### config.mk
export PLATFORM = ihp-sg13g2
export DESIGN_NAME = minterm_lut_reg
export DESIGN_NICKNAME = d
export VERILOG_FILES = /design/src/rtl/minterm_lut_reg.sv
export SDC_FILE = /design/constraint.sdc
export NUM_CORES = 1
export LEC_CHECK = 0
export ABC_AREA = 1
export BUFFER_PORTS_ARGS = -buffer_cell sg13g2_buf_4
export CELL_PAD_IN_SITES_DETAIL_PLACEMENT = 1
export CELL_PAD_IN_SITES_GLOBAL_PLACEMENT = 2
export CORE_ASPECT_RATIO = 0.75
export CORE_MARGIN = 20
export CORE_UTILIZATION = 38
export CTS_CLUSTER_SIZE = 7
export DETAILED_ROUTE_END_ITERATION = 7
export PLACE_DENSITY_LB_ADDON = 0.1
export SETUP_SLACK_MARGIN = 0.4
export SYNTH_ARGS = -nofsm -noshare
export SYNTH_HDL_FRONTEND = slang
export SYNTH_SLANG_ARGS = --single-unit
### constraint.sdc
create_clock -name clk -period 1.5 [get_ports clk]
set_input_delay 0.15 -clock clk [delete_from_list [all_inputs] [get_ports clk]]
set_output_delay 0.15 -clock clk [all_outputs]
set_load 0.01 [all_outputs]
### src/rtl/minterm_lut_reg.sv
// minterm_lut_reg
// Registered truth-table evaluator. Each channel holds its own serially
// loaded 2^N_IN-entry truth table. In IDLE, every channel's registered
// output follows the table entry selected by in_vec. On request, a built-in
// sweep engine steps through every minterm and streams the minterm index
// together with the registered outputs.
//
// Ports
//   clk          rising-edge clock
//   clr_n        asynchronous active-low reset; clears the tables as well
//   ld_en        serial load strobe; one table bit per cycle
//   ld_ch        channel whose table receives the bit
//   ld_bit       bit written at the shared load pointer
//   ld_rst       returns the load pointer to 0; overrides ld_en
//   in_vec       live input vector; the MSB is variable A
//   sweep_start  requests an exhaustive minterm sweep (accepted in IDLE only)
//   out_q        registered outputs; bit c belongs to channel c
//   sweep_m      minterm index that matches out_q during a sweep
//   sweep_valid  out_q and sweep_m hold a sweep sample
//   sweep_done   one-cycle pulse after the last sweep sample
//   busy         a sweep is in progress (state other than IDLE)
//   ld_wrap      one-cycle pulse after the write at pointer TT-1
module minterm_lut_reg #(
  parameter int N_IN = 4,
  parameter int N_CH = 2,
  localparam int CH_W = (N_CH > 1) ? $clog2(N_CH) : 1
) (
  input  logic            clk,
  input  logic            clr_n,
  input  logic            ld_en,
  input  logic [CH_W-1:0] ld_ch,
  input  logic            ld_bit,
  input  logic            ld_rst,
  input  logic [N_IN-1:0] in_vec,
  input  logic            sweep_start,
  output logic [N_CH-1:0] out_q,
  output logic [N_IN-1:0] sweep_m,
  output logic            sweep_valid,
  output logic            sweep_done,
  output logic            busy,
  output logic            ld_wrap
);

  localparam int TT = 1 << N_IN;

  // The sweep counter has one extra bit, so the compare against the last
  // minterm cannot alias.
  localparam logic [N_IN:0]   M_LAST   = (N_IN + 1)'(TT - 1);
  localparam logic [N_IN-1:0] PTR_LAST = '1;

  typedef enum logic [1:0] {
    IDLE  = 2'd0,
    SWEEP = 2'd1,
    DONE  = 2'd2
  } state_t;

  state_t          state;
  logic [TT-1:0]   tt [N_CH];
  logic [N_IN-1:0] ld_ptr;
  logic [N_IN:0]   m;

  assign busy = (state != IDLE);

  // DONE lasts two cycles. In the first cycle, sweep_done is raised.
  // In the second cycle, sweep_done is cleared and the FSM returns to IDLE.
  // Because of this, the sweep_done register also marks which of the two
  // DONE cycles is current.
  // Loads and ld_rst take effect only in IDLE. While busy they are ignored.
  always_ff @(posedge clk or negedge clr_n) begin
    if (!clr_n) begin
      for (int c = 0; c < N_CH; c++) begin
        tt[c] <= '0;
      end
      ld_ptr      <= '0;
      state       <= IDLE;
      m           <= '0;
      out_q       <= '0;
      sweep_m     <= '0;
      sweep_valid <= 1'b0;
      sweep_done  <= 1'b0;
      ld_wrap     <= 1'b0;
    end else begin
      ld_wrap <= 1'b0;
      case (state)
        IDLE: begin
          sweep_valid <= 1'b0;
          sweep_done  <= 1'b0;
          for (int c = 0; c < N_CH; c++) begin
            out_q[c] <= tt[c][in_vec];
          end
          if (ld_rst) begin
            ld_ptr <= '0;
          end else if (ld_en) begin
            for (int c = 0; c < N_CH; c++) begin
              if (c == int'(ld_ch)) begin
                tt[c][ld_ptr] <= ld_bit;
              end
            end
            ld_ptr  <= ld_ptr + N_IN'(1);
            ld_wrap <= (ld_ptr == PTR_LAST);
          end
          if (sweep_start) begin
            state <= SWEEP;
            m     <= '0;
          end
        end
        SWEEP: begin
          for (int c = 0; c < N_CH; c++) begin
            out_q[c] <= tt[c][m[N_IN-1:0]];
          end
          sweep_m     <= m[N_IN-1:0];
          sweep_valid <= 1'b1;
          m           <= m + (N_IN + 1)'(1);
          if (m == M_LAST) begin
            state <= DONE;
          end
        end
        DONE: begin
          sweep_valid <= 1'b0;
          if (!sweep_done) begin
            sweep_done <= 1'b1;
          end else begin
            sweep_done <= 1'b0;
            state      <= IDLE;
          end
        end
        default: begin
          state <= IDLE;
        end
      endcase
    end
  end

endmodule

# Word-level counts from Yosys, hierarchy flattened
# Index checks and enable logic that the tools add are counted.
word_totals:
  wordCells: 65
  inputBits: 11
  ff_bits: 52
  mem_count: 0
  latch_bits: 0
  mem_bits_ro: 0
  ram_bits: 0
classes:
  n_shift: 0
  n_eq_ne: 7
  div_mod_pow: 0
  bitwise_logic: 2
  n_reduce_logical: 13
  n_lt_le_gt_ge: 4
  n_mul: 0
  addsub: 2
  n_mux: 27
op_table:
  columns: ["operator", "n"]
  rows:
  - ["16-bit bitwise mux", 2]
  - ["1-bit binary-select mux with 4-bit select", 4]
  - ["4-bit by 5-bit < comparator with 1-bit output (second input constant)", 3]
  - ["5-bit case mux with 2 select lines", 1]
  - ["2-bit nonzero test", 5]
  - ["1-bit 2-to-1 mux", 9]
  - ["4-bit 2-to-1 mux", 2]
  - ["4-bit AND reduction", 2]
  - ["2-bit 2-to-1 mux", 3]
  - ["2-bit inequality test (second input constant)", 3]
  - ["2-bit case mux with 3 select lines", 1]
  - ["5-bit by 1-bit adder with 5-bit output (second input constant)", 1]
  - ["5-bit by 4-bit equality test with 1-bit output (second input constant)", 1]
  - ["5-bit 2-to-1 mux", 1]
  - ["4-bit by 1-bit adder with 4-bit output (second input constant)", 1]
  - ["1-bit demux with 4-bit select", 1]
  - ["4-bit equality test (second input constant)", 1]
  - ["4-bit by 1-bit >= comparator with 1-bit output (second input constant)", 1]
  - ["1-bit case mux with 2 select lines", 2]
  - ["2-bit case mux with 2 select lines", 1]
  - ["2-bit AND reduction", 2]
  - ["3-bit AND reduction", 1]
  - ["2-bit by 1-bit equality test with 1-bit output (second input constant)", 1]
  - ["2-bit equality test (second input constant)", 1]
  - ["other kinds (4)", 5]

# Depth between registers and ports, before layout
logic_depth:
  ltp_word: 5
  mapped_depth: 10
  depth_no_buf: 9

# Worst setup path after synthesis
# OpenSTA, ideal clock, no wires.
synth_timing:
  path_kind: "register to register"
  from: "register state[1]"
  to: "register tt[28] (netlist bit)"
  stages_incl_launch_ff: 11
  setup_slack_ns: 0.430
  setup_time_ns: 0.126
  arrival_ns: 0.943
  synth_period_minus_slack_ns: 1.070
  cell_sequence: "dfrbpq_1 nor2_2 inv_4 nor2_2 nand2_2 nor2_2 inv_4 buf_16 nor2_2 nand2_1 o21ai_1"
synth_between:
  elab_chain_cells: 2
synth_rtl:
  columns: ["element", "line", "source"]
  rows:
  - ["from (decl)", "57", "state_t state;"]
  - ["from (signal assigned)", "75", "state <= IDLE;"]
  - ["from (signal assigned)", "103", "state <= SWEEP;"]
  - ["from (signal assigned)", "115", "state <= DONE;"]
  - ["2-bit logical NOT", "84", "case (state)"]
  - ["4-bit AND reduction (no line)", null, null]
  - ["to (signal, indexed assignment)", "96", "tt[c][ld_ptr] <= ld_bit;"]
  - ["to (decl)", "58", "logic [TT-1:0] tt [N_CH];"]
# No other way between the ends.
# A chain may end at the register's enable or synchronous reset.

# Final worst setup path
layout_timing:
  from: "register state[1]"
  to: "register out_q[0]"
layout_between:
  elab_chain_cells: 2
  elab_cells_between_ends: 4
  cone_classes: "1 x eq/ne; 1 x mux; 2 x reduce/logical"
layout_rtl:
  columns: ["element", "line", "source"]
  rows:
  - ["2-bit by 1-bit equality test with 1-bit output / 2-bit logical NOT (equally long branches)", "84", null]
  - ["2-bit case mux with 2 select lines / 2-bit nonzero test (equally long branches)", null, null]
  - ["to (signal, indexed assignment)", "89", "out_q[c] <= tt[c][in_vec];"]
  - ["to (signal, indexed assignment)", "109", "out_q[c] <= tt[c][m[N_IN-1:0]];"]
  - ["to (decl)", "36", "output logic [N_CH-1:0] out_q,"]
# Several ways; a longest one is shown, not always the timed one.

==> reports/metrics.yaml <==
worst_setup_path:
  worst-path-max-fanout: 3
  endpoint_kind: "flop"
  endpoint: "out_q[0]"
  regToRegEndpoint: "out_q[0]"
  start_kind: "flop"
  timing.rr.start: "state[1]"
  cp.required_ns: 1.62
  crit_path_start: "state[1]"
  worstPathArrival_ns: 1.28
  rr_worst_depth: 11
  regToRegSetupSlack_ns: 0.34
  critical_path_class: "reg -> reg"
detailed_routing:
  viasPerCell: 5.84
  drcViolationCount: 0
  finalWirelength_um: 12600
  vias: 2814
  first_pass_iters: 4
  postRouteAntennaNets: 0
  dr.first_iter.drc_count: 112
  wl_per_cell_um: 26.2
synth:
  synthSimpleGateAreaFrac: 0.344
  yosysMostFrequentCell: "nand2_1"
  synthTopCellsByCount: "108 x nand2_1, 52 x dfrbpq_1, 46 x inv_1"
  synth_comb_area_leader: "simple AND/OR/NAND/NOR gates"
  synth_area_leaders: "dfrbpq_1 46%, nand2_1 14%, nand3_1 6.1%"
  synth_area_um2: 5500
  muxShareOfSynthArea: 0
  synth_warnings: 1
  synth_top_cell_by_area: "dfrbpq_1"
  syn_avg_cell_area_um2: 13.3
  synth-seq-cells: 52
  ys.flop_type: "dfrbpq_1"
  synth_top_area_share: 0.464
  syn-num-nets: 423
  synth_xor_area_frac: 0
  synth-compound-area-share: 0.116
  syn_inst: 412
  synth_cell_type_count: 22
  ys_seq_area_frac: 0.464
sta:
  layout_min_cycle_time_ns: 1.16
  finalCritPeriodShare: 0.775
  tightest_slew_ns: 0.268
  hold_ws_ns: 0.0970
  skew_ns: 0.00690
  finalSetupTns_ns: 0
  drv_fanout: 0
  finalHoldViolCount: 0
  setup_viol: 0
  slew_headroom: 0.893
  rsz0062_at_grt: "yes"
  fin_ws_ns: 0.338
  drv_slew: 0
  clock.fmax_mhz: 861
die:
  dieArea_um2: 25800
  initial_core_util: 0.405
  tap_cells: 0
  die_y_um: 144
  io_pins: 21
  fp-row-count: 26
  core_area_um2: 13600
  fp.dieW_um: 179
clock_tree:
  clkLatencyLatePin_ns: 0.23
  root_buffer: "buf_4"
  clk_path_buf_depth: 2
  cts_hold_buffers: 0
  clock-sinks: 52
  cts_tree: "done"
  htree_levels: 3
  clk_pin_slew_ns: 0.06
  cts-buffers-inserted: 9
final_layout:
  drive_gt1_frac: 0.191
  fin_cells: 482
  fin_nets: 491
  final_util: 0.466
  synthToLayoutAreaGrowth_pct: 15.3
  antenna_cells: 0
grt:
  grt_usage: 0.0668
  overflow: 0
  grt_pass1_wl_um: 19600
  grt_pass1_vias: 3043
  antenna_found_initial: 0
  grt_max_degree: 9
power_and_ir_drop:
  peakVddDrop_v: 0.00771
  power.density_nw_per_um2: 685
  leakage_nw: 432
placed_design:
  dp_slack_ns: 0.177
  io_buffers: 20
  dp_hpwl_um: 10000
  place_inst: 446
  place_congestion: 0.467
worst_hold_path:
  hp-class: "in -> reg"
run_status:
  status: "finished clean"
job:
  max_cap_violations: 0
==> timing repair <==
item                                    4_1_cts  5_1_grt
setup buffers                                12       11
gates cloned                                  0        0
hold endpoints to repair                      0        0
endpoints found under the setup margin       32       27
gates resized for setup                      10       28
pin swaps                                     5       10
==> power by group <==
part           switching [mW]  internal, mW  total [mW]
logic                   0.863         0.549        1.41
clock network           0.315         0.230       0.545
registers               0.155          2.23        2.38
==> worst min path at each step <==
stage / to / start / cells past startpoint / slack (ns)
6_report: m[1] / sweep_start / 2 / 0.1
3_5_place_dp: tt[15] / tt[15] / 2 / 0.29
2_1_floorplan: m[1] / sweep_start / 1 / 0.23
4_1_cts: m[1] / sweep_start / 2 / 0.08
3_3_place_gp: tt[29] / tt[29] / 2 / 0.28
5_1_grt: m[1] / sweep_start / 2 / 0.07
==> worst max-delay path, cell delays in order, from the launching register on <==
cell      delay, ns
dfrbpq_2       0.20
nor2_2         0.11
buf_1          0.10
buf_1          0.06
buf_1          0.07
buf_1          0.07
buf_1          0.07
buf_1          0.08
buf_2          0.09
buf_8          0.07
nand3_1        0.08
nand2_1        0.05
==> layout by cell type (no fill, tap or decap), drive strengths merged <==
cell / instances
a21o: 2
a21oi: 29
a221oi: 2
a22oi: 1
buf: 77
dfrbpq: 52
inv: 53
nand2: 109
nand2b: 8
nand3: 37
nand3b: 1
nor2: 62
nor2b: 8
nor3: 7
o21ai: 34
==> state kept, by name, indices dropped and copies added (netlist names) <==
| register | cells |
|---|---|
| ld_wrap | 1 |
| tt | 32 |
| m | 5 |
| sweep_m | 4 |
| sweep_valid | 1 |
| sweep_done | 1 |
| ld_ptr | 4 |
| out_q | 2 |
| state | 2 |
==> logic make-up (layout without fill, tap and decap cells) <==
logic type | Yosys count | in the layout
simple gates | 232 | 232
compound gates | 68 | 68
buf+inv | 60 | 130
flops | 52 | 52
==> area by class of cell <==
class	count	area, um^2
Inverter	49	287
Clock buffer	9	131
Multi-Input combinational cell	300	2600
Clock inverter	4	21.8
Fill cell	1000	7250
Sequential cell	52	2550
Timing Repair Buffer	68	744
==> routing by layer <==
layer	global-route usage	wire, um	vias to the layer above
Metal5	0	0	-
Metal4	0	153	0
Metal3	0.124	6340	29
Metal2	0.145	6130	1292
Metal1	-	-	1493
==> through the flow <==
step	instance area (um^2)	power, mW
6_report	6340	4.34
3_5_place_dp	5840	3.69
4_1_cts	6110	4.29
2_1_floorplan	5500	3.18
5_1_grt	6340	4.61
3_3_place_gp	5840	3.67
No activity file was read; power rests on OpenSTA's default activity.
